## config.mk

```make
export PLATFORM = asap7
export DESIGN_NAME = subbank_line_reader
export DESIGN_NICKNAME = d
export VERILOG_FILES = /design/src/rtl/subbank_pkg.sv /design/src/rtl/subbank_line_reader_fifo.sv /design/src/rtl/subbank_line_reader.sv
export SDC_FILE = /design/constraint.sdc
export NUM_CORES = 2
export LEC_CHECK = 0
export ABC_AREA = 1
export BUFFER_PORTS_ARGS = -buffer_cell BUFx4_ASAP7_75t_R
export CAP_MARGIN = 0
export CORE_UTILIZATION = 30
export CORNER = WC
export CTS_CLUSTER_DIAMETER = 25
export DETAILED_ROUTE_END_ITERATION = 8
export SKIP_LAST_GASP = 1
export SYNTH_ARGS = -nofsm -noshare
export SYNTH_HDL_FRONTEND = slang
export SYNTH_SLANG_ARGS = --single-unit
```

## constraint.sdc

```tcl
# times in ps, capacitances in fF
create_clock -name clk -period 1160 [get_ports clk]
set_input_delay 58 -clock clk [delete_from_list [all_inputs] [get_ports clk]]
set_output_delay 58 -clock clk [all_outputs]
set_load 1 [all_outputs]
```

## src/rtl/subbank_pkg.sv

```systemverilog
// Purpose : shared sub-bank constants, line payload type and segment math.
//           The sub-bank memory imports the same functions so that its output
//           mux and this reader agree on which URAM/BRAM segment an address hits.
// Contents: geometry localparams, line_t payload, reader state enum,
//           div_ceil(a,b), seg_idx(addr,seg).
package subbank_pkg;

    localparam int unsigned COEFF_BITS       = 50;
    localparam int unsigned COEFFS_PER_BLOCK = 8;
    localparam int unsigned LINE_WIDTH       = COEFF_BITS * COEFFS_PER_BLOCK;
    localparam int unsigned DEPTH            = 1024;
    localparam int unsigned URAM_TILES       = 3;
    localparam int unsigned BRAM18_TILES     = 13;
    localparam int unsigned AW               = $clog2(DEPTH);

    function automatic int unsigned div_ceil(input int unsigned a, input int unsigned b);
        return (a + b - 1) / b;
    endfunction

    // Depth of one URAM / BRAM segment; the last segment may be short.
    localparam int unsigned USEG = div_ceil(DEPTH, URAM_TILES);
    localparam int unsigned BSEG = div_ceil(DEPTH, BRAM18_TILES);

    function automatic int unsigned seg_idx(input logic [AW-1:0] addr, input int unsigned seg);
        return 32'(addr) / seg;
    endfunction

    typedef struct packed {
        logic                  last;
        logic [LINE_WIDTH-1:0] data;
    } line_t;

    typedef enum logic [1:0] {
        ST_IDLE  = 2'd0,
        ST_RUN   = 2'd1,
        ST_DRAIN = 2'd2,
        ST_ZERO  = 2'd3
    } state_t;

endpackage

```

## src/rtl/subbank_line_reader_fifo.sv

```systemverilog
// Purpose : 2-entry line FIFO with a registered head entry.
// Ports   : clk, rst (sync, active-high)
//           i_push/i_din  write side (line + last tag)
//           i_pop         read side, ignored when empty
//           o_head        current head entry
//           o_count       occupancy 0..2
module line_fifo2
    import subbank_pkg::*;
(
    input  logic       clk,
    input  logic       rst,
    input  logic       i_push,
    input  line_t      i_din,
    input  logic       i_pop,
    output line_t      o_head,
    output logic [1:0] o_count
);

    line_t      r_head;
    line_t      r_tail;
    logic [1:0] r_count;
    logic       w_pop;

    assign w_pop = i_pop && (r_count != 2'd0);

    // Head always holds the oldest entry; tail only used at occupancy 2.
    always_ff @(posedge clk) begin
        if (rst) begin
            r_head  <= '0;
            r_tail  <= '0;
            r_count <= 2'd0;
        end else if (i_push && w_pop) begin
            if (r_count == 2'd2) begin
                r_head <= r_tail;
                r_tail <= i_din;
            end else begin
                r_head <= i_din;
            end
        end else if (i_push) begin
            if (r_count == 2'd0) begin
                r_head <= i_din;
            end else begin
                r_tail <= i_din;
            end
            r_count <= r_count + 2'd1;
        end else if (w_pop) begin
            r_head  <= r_tail;
            r_count <= r_count - 2'd1;
        end
    end

    a_no_overflow: assert property (@(posedge clk) disable iff (rst)
        !(i_push && (r_count == 2'd2) && !i_pop));

    assign o_head  = r_head;
    assign o_count = r_count;

endmodule

```

## src/rtl/subbank_line_reader.sv

```systemverilog
// Purpose : read-side burst streamer for one sub-bank (1-cycle registered read,
//           output mux steered by the live read address).
// Ports   : clk, rst (sync, active-high)
//           cmd_valid/cmd_ready/cmd_base/cmd_len  burst command (len 0..DEPTH)
//           mem_re/mem_raddr/mem_rdata            sub-bank read port
//           out_valid/out_ready/out_data/out_last line stream
//           busy, done                            status; done pulses at burst end
module subbank_line_reader
    import subbank_pkg::*;
(
    input  logic                  clk,
    input  logic                  rst,
    input  logic                  cmd_valid,
    output logic                  cmd_ready,
    input  logic [AW-1:0]         cmd_base,
    input  logic [AW:0]           cmd_len,
    output logic                  mem_re,
    output logic [AW-1:0]         mem_raddr,
    input  logic [LINE_WIDTH-1:0] mem_rdata,
    output logic                  out_valid,
    input  logic                  out_ready,
    output logic [LINE_WIDTH-1:0] out_data,
    output logic                  out_last,
    output logic                  busy,
    output logic                  done
);

    localparam int unsigned AW1 = AW + 1;

    state_t          r_state;
    logic [AW-1:0]   r_raddr;
    logic            r_armed;
    logic [AW1-1:0]  r_remaining;
    logic            r_inflight;
    logic            r_inflight_last;
    logic            r_cmd_ready;
    logic            r_busy;
    logic            r_done;

    logic [1:0]      w_count;
    line_t           w_head;
    line_t           w_fifo_in;
    logic            w_pop;
    logic [2:0]      w_occ;
    logic            w_issue;
    logic [AW-1:0]   w_next_addr;
    logic            w_at_end;
    logic            w_same_seg;

    assign w_pop = out_valid && out_ready;

    // Lines that will sit in the FIFO after this cycle, not counting a new issue.
    assign w_occ = 3'(w_count) + 3'(r_inflight) - 3'(w_pop);

    // r_raddr is presented before the issue, so an issue only needs the
    // address to be armed and FIFO room for the returning line.
    assign w_issue = (r_state == ST_RUN) && r_armed && (w_occ < 3'd2);

    assign w_at_end    = (r_raddr == AW'(DEPTH - 1));
    assign w_next_addr = w_at_end ? '0 : r_raddr + AW'(1);

    // Next address may go live during the capture cycle only if it selects the
    // same URAM and BRAM segment as the read in flight; the wrap always waits.
    assign w_same_seg = !w_at_end &&
                        (seg_idx(w_next_addr, USEG) == seg_idx(r_raddr, USEG)) &&
                        (seg_idx(w_next_addr, BSEG) == seg_idx(r_raddr, BSEG));

    // Control FSM with address/length counters and registered status outputs.
    always_ff @(posedge clk) begin
        if (rst) begin
            r_state         <= ST_IDLE;
            r_raddr         <= '0;
            r_armed         <= 1'b0;
            r_remaining     <= '0;
            r_inflight      <= 1'b0;
            r_inflight_last <= 1'b0;
            r_cmd_ready     <= 1'b1;
            r_busy          <= 1'b0;
            r_done          <= 1'b0;
        end else begin
            r_done          <= 1'b0;
            r_inflight      <= w_issue;
            r_inflight_last <= w_issue && (r_remaining == AW1'(1));
            case (r_state)
                ST_IDLE: begin
                    if (cmd_valid) begin
                        r_cmd_ready <= 1'b0;
                        r_busy      <= 1'b1;
                        if (cmd_len != '0) begin
                            r_state     <= ST_RUN;
                            r_raddr     <= cmd_base;
                            r_armed     <= 1'b1;
                            r_remaining <= cmd_len;
                        end else begin
                            r_state <= ST_ZERO;
                            r_done  <= 1'b1;
                        end
                    end
                end
                ST_ZERO: begin
                    r_state     <= ST_IDLE;
                    r_cmd_ready <= 1'b1;
                    r_busy      <= 1'b0;
                end
                ST_RUN: begin
                    if (w_issue) begin
                        r_remaining <= r_remaining - AW1'(1);
                        if (r_remaining == AW1'(1)) begin
                            r_state <= ST_DRAIN;
                            r_armed <= 1'b0;
                        end else if (w_same_seg) begin
                            r_raddr <= w_next_addr;
                        end else begin
                            // Hold the address through the capture cycle (bubble).
                            r_armed <= 1'b0;
                        end
                    end else if (!r_armed) begin
                        r_raddr <= w_next_addr;
                        r_armed <= 1'b1;
                    end
                end
                ST_DRAIN: begin
                    if (w_pop && out_last) begin
                        r_state     <= ST_IDLE;
                        r_cmd_ready <= 1'b1;
                        r_busy      <= 1'b0;
                        r_done      <= 1'b1;
                    end
                end
                default: r_state <= ST_IDLE;
            endcase
        end
    end

    assign w_fifo_in.last = r_inflight_last;
    assign w_fifo_in.data = mem_rdata;

    line_fifo2 u_fifo (
        .clk     (clk),
        .rst     (rst),
        .i_push  (r_inflight),
        .i_din   (w_fifo_in),
        .i_pop   (w_pop),
        .o_head  (w_head),
        .o_count (w_count)
    );

    assign cmd_ready = r_cmd_ready;
    assign busy      = r_busy;
    assign done      = r_done;
    assign mem_re    = w_issue;
    assign mem_raddr = r_raddr;
    assign out_valid = (w_count != 2'd0);
    assign out_data  = w_head.data;
    assign out_last  = w_head.last;

endmodule

```

== Word-level counts from Yosys, hierarchy flattened ==
Index checks and enable logic that the tools add are counted.

* Word-level logic and storage cells: 118
* Input bits: 425
* Bits in registers: 833

* Mux-type cells: 45
* Eq/ne operators: 20
* Add/sub/neg operators: 6
* Reduce and logical (&&, ||, !) cells: 27
* Div/mod/pow operators: 4
* Bitwise gates (word level): 1
* $lt $le $gt $ge: 1

{| class="wikitable"
|+ Operators with widths
! cell !! count
|-
| $mux 401 || 9
|-
| $mux 10 || 7
|-
| $div 10x7->32 const B || 2
|-
| $div 10x9->32 const B || 2
|-
| $eq 32x32->1 || 2
|-
| $mux 11 || 3
|-
| $pmux 11 s2 || 1
|-
| $pmux 10 s2 || 1
|-
| $mux 2 || 7
|-
| $mux 1 || 12
|-
| $reduce_and 4->1 || 3
|-
| $eq 11x1->1 const B || 1
|-
| $reduce_bool 11->1 || 1
|-
| $sub 11x1->11 const B || 1
|-
| $add 10x1->10 const B || 1
|-
| $eq 10x10->1 const B || 1
|-
| $ne 2x2->1 const B || 5
|-
| $logic_and 1x1->1 || 9
|-
| $ne 3x3->1 const B || 3
|-
| $pmux 2 s4 || 1
|-
| $reduce_bool 2->1 || 4
|-
| $eq 2x2->1 const B || 3
|-
| $pmux 1 s3 || 2
|-
| $reduce_and 3->1 || 2
|-
| 16 further kinds || 21
|}

== Depth between registers and ports, before layout ==
* Word-level depth: 10
* Mapped depth: 24
* Depth with buffers taken out: 22

== Cells and area by module ==
A second synthesis with hierarchy kept.

* Cell total of the unflattened synthesis: 7158
* Area, all modules: 828.844 um2

{| class="wikitable"
|+ Modules (own cells, without submodules)
! module !! times used !! seq. area each (um2) !! cells each !! area each (um2)
|-
| line_fifo2 || 1 || 234.446 || 6669 || 774.344
|-
| subbank_line_reader || 1 || 8.456 || 489 || 54.500
|}

== Least setup slack after synthesis ==
Ideal clock, no wire load.

* Path type: register to register
* Start: reg r_raddr[2], in the netlist mem_raddr[2]
* End: reg r_raddr[2], in the netlist mem_raddr[2]
* Buffers on the path: 1
* Slack: 235.0 ps
* Cell stages (with the launch flop): 22
* Arrival time: 895.6 ps
* Required time: 1130.5 ps
* Period minus slack after synthesis: 925.0 ps
* Cells stage by stage: DFFHQNx1 -> NOR2x2 -> NAND2x2 -> NOR3x2 -> XOR2x2 -> OAI21x1 -> NOR2x2 -> OAI21x1 -> AOI21x1 -> OAI21x1 -> NOR2x1 -> NOR2x2 -> NOR2x2 -> NAND2x2 -> AOI21x1 -> NAND2x1 -> NAND2x1 -> OAI21x1 -> AOI21x1 -> BUFx6f -> OAI21x1 -> NOR2x2

* Longest elaborated chain between the ends: 8
* Elaborated cells on any way between the ends: 19

{| class="wikitable"
|+ RTL lines
! what !! line !! text
|-
| start: declaration || subbank_line_reader.sv:31 || <nowiki>logic [AW-1:0] r_raddr;</nowiki>
|-
| start signal: assignment || subbank_line_reader.sv:91 || <nowiki>r_raddr <= cmd_base;</nowiki>
|-
| start signal: assignment || subbank_line_reader.sv:112 || <nowiki>r_raddr <= w_next_addr;</nowiki>
|-
| start signal: assignment || subbank_line_reader.sv:118 || <nowiki>r_raddr <= w_next_addr;</nowiki>
|-
| $add 10x1->10 / $eq 10x10->1 (equally long branches) || subbank_line_reader.sv:60, subbank_line_reader.sv:59 ||
|-
| $mux 10 || subbank_line_reader.sv:60 || <nowiki>assign w_next_addr = w_at_end ? '0 : r_raddr + AW'(1);</nowiki>
|-
| $div 10x9->32 || subbank_pkg.sv:25 || <nowiki>return 32'(addr) / seg;</nowiki>
|-
| $eq 32x32->1 || subbank_line_reader.sv:65 || <nowiki>(seg_idx(w_next_addr, USEG) == seg_idx(r_raddr, USEG)) &&</nowiki>
|-
| $logic_and 1x1->1 || subbank_line_reader.sv:64 || <nowiki>assign w_same_seg = !w_at_end &&</nowiki>
|-
| $logic_and 1x1->1 || subbank_line_reader.sv:65 ||
|-
| $ne 3x3->1 (no line) || n/a ||
|-
| $reduce_and 6->1 (no line) || n/a ||
|}

Parallel ways exist; a longest one is shown, timed or not. The select of a mux whose other input is x is not followed.
A chain may end at the register's enable or synchronous reset.

== Worst setup path in the final report ==
* Start: reg r_raddr[1], in the netlist mem_raddr[1]
* End: reg r_raddr[8], in the netlist mem_raddr[8]

Same word-level chain as after synthesis.

==> impl_metrics.ini <==
[final_layout]
nNetsFinal = 6172
seq_area_sq_um = 243
final_common_cell = BUFx4
multi_input_area_sq_um = 289
antennaDiodeCount = 0
fillerInstances = 9128
final_layout_size_suffix_gt1_share_pct = 43.5
finish.utilization_pct = 37.0
area_growth_pct = 22.3
layout_common_cells = 839 x BUFx4, 833 x DFFHQNx1, 667 x INVx1, 597 x BUFx2, 533 x AO21x1

[pwr]
peakVddDrop_uv = 1180
p_leak_nw = 10800
power_density_nw_per_um2 = 2590

[placement]
io_buffers = 840
gp_congestion = 0.579
place_hpwl_um = 11200

[clock_network]
cts_root_buf = BUFx16f
clock_sinks = 833
clk_latency_ps = 130
cts_tree = done
ctsHoldBuffers = 576
cts.clk_slew.worst_paths_ps = 23
ctsResizeCount = 0
cts_made_buffers = 51
cts_buffer_depth = 3
htree_num_levels = 2
post-cts-setup-buffer-count = 0

[routing]
vias = 45100
drtIter0Drc = 870
drtPass1Iterations = 4
wl_per_cell_um = 2.63
ant_nets = 0
wl_um = 16300
drc_errors = 0
via_per_inst = 7.28

[grt]
m3_usage_pct = 15.4
grt_usage_pct = 8.58
grt_max_degree = 122
grtUsagem4_pct = 4.03
busiest_layer = M2
grt_use_m2_pct = 21.3
grt_pass1_wl_um = 24100
grt_pass1_vias = 40300
grt_overflow = 0

[timing]
max_freq_ghz = 0.933
rsz0062_at_grt = false
period_minus_slack_ps = 1072
slew_headroom_pct = -25.2
drv_slew = 73
fin_crit_sh_pct = 92.4
fin_skew_ps = 12.2
tightest_slew_ps = 401
finalHoldViolCount = 0
fin_setup_tns_ps = 0
hold-worst-slack_ps = 11.1
setup_viol = 0

[synthesis]
syn_area_sq_um = 604
ys_types = 40
netlist_top_cells_area = DFFHQNx1 40%, AOI221x1 10%, AO21x1 7.7%
ys_seq_area_share_pct = 40.2
yosysTopAreaCell = DFFHQNx1
yosysWarnings = 1
syn-instance-count = 4777
synthArstFlopShare_pct = 0
synth_top_area_share_pct = 40.2
ys.flop_type = DFFHQNx1
synth-seq-cells = 833
syn-num-nets = 5202
avgSynthCellArea_sq_um = 0.127

[setup_path]
arrival_ps = 1189
r2r_start = mem_raddr[1]
rr_endpoint = mem_raddr[8]
reg2regPathDepth = 20
worstPathMaxFanout = 17
criticalPathCategory = register to register
endpoint_kind = register
critPathLaunch = mem_raddr[1]
reg2reg_slack_ps = 88
cp-endpoint = mem_raddr[8]
required_ps = 1277
crit_path_start_kind = register

[flow_run]
max_cap_viol_count = 0

[die]
core_sq_um = 2000
dieArea_sq_um = 2200
num_io_pins = 841
rows = 165
die_w_um = 46.9
initial_utilization_pct = 30.3
dieHeight_um = 46.9

[hold_path]
hold_path_class = input pin to register

[run_status]
status = complete, but fails checks
violations = max-slew violations
-- where the power goes --
group	switching (mW)	internal [mW]	total [mW]
registers	0.0304	0.748	0.781
clock network	0.254	0.410	0.664
logic	0.229	0.233	0.470
-- how the worst min path moves through the flow --
stage | end | cells after the start | startpoint | slack [ps]
2_1_floorplan | u_fifo.o_head[100] | 2 | mem_rdata[100] | 79
3_3_place_gp | u_fifo.o_head[52] | 1 | u_fifo.o_head[52] | 89
3_5_place_dp | u_fifo.o_head[151] | 1 | u_fifo.o_head[151] | 88
4_1_cts | u_fifo.o_head[390] | 3 | mem_rdata[390] | 0.1
5_1_grt | u_fifo.o_head[257] | 4 | mem_rdata[257] | 0.9
6_report | u_fifo.o_head[113] | 3 | rst | 11
-- sequential cells by signal, summed over array words and instances, names as in the netlist, 2 cells and up --
register / count
u_fifo.o_head: 401
u_fifo.r_tail: 401
r_remaining: 11
mem_raddr: 10
r_state: 2
u_fifo.o_count: 2
-- metrics by stage --
| step | std cells | power, mW | cell area, sq um | setup slack (ps) |
|---|---|---|---|---|
| 3_3_place_gp | 5530 | 1.25 | 668 | 105 |
| 2_1_floorplan | 4777 | 1.11 | 604 | 235 |
| 6_report | 6202 | 1.92 | 739 | 88.1 |
| 4_1_cts | 6201 | 1.93 | 739 | 85.0 |
| 3_5_place_dp | 5530 | 1.25 | 668 | 92.4 |
| 5_1_grt | 6202 | 1.97 | 739 | 27.8 |
-- synth_stat cells (23+ instances only) --
cell type	number
NAND2x1	447
OAI21x1	43
INVx1	670
BUFx2	558
DFFHQNx1	833
NOR2x1	361
NOR2x2	23
AOI21x1	32
OA211x2	200
AND2x2	339
OA21x2	329
AOI221x1	304
AO21x1	534
-- cell type report --
type / instances / area share (%)
timing repair buffer: 1484 / 18.3
multi-input combinational: 2694 / 39.1
clock inverter: 12 / 0.262
clock buffer: 83 / 3.66
inverter: 683 / 4.11
sequential: 833 / 32.9
tap: 413 / 1.63
-- logic make-up after synthesis --
kind of cell / count (synthesis) / synth area share [%]
buffers and inverters: 1250 / 12.0
AND/OR/NAND/NOR: 1224 / 18.3
XOR/XNOR: 22 / 0.584
flip-flops: 833 / 40.2
AO/OA/AOI/OAI: 1448 / 29.0
-- layer usage --
layer / part of all wire [%] / vias to the layer above / routed length [um]
M7: 0.0061 / - / 1
M6: 0.061 / 2 / 10
M5: 2.8 / 10 / 460
M4: 14 / 427 / 2230
M3: 42 / 2647 / 6940
M2: 41 / 24700 / 6690
M1: - / 17400 / -
-- critical path, stage by stage, from the launching register on --
cell and delay, ps:
DFFHQNx1 127, NOR2x2 57, NAND2x2 53, NOR3x2 31, XOR2x2 73, OAI21x1 62
NOR2x2 32, OAI21x1 20, AOI21x1 73, OAI21x1 95, NOR2x1 44, NOR2x2 37
NOR2x2 27, NAND2x2 18, AOI21x1 33, NAND2x1 26, NAND2x1 25, OAI21x1 23
AOI21x1 108, AND2x2 69, NOR2x2 17
No activity file was read; power rests on OpenSTA's default activity.
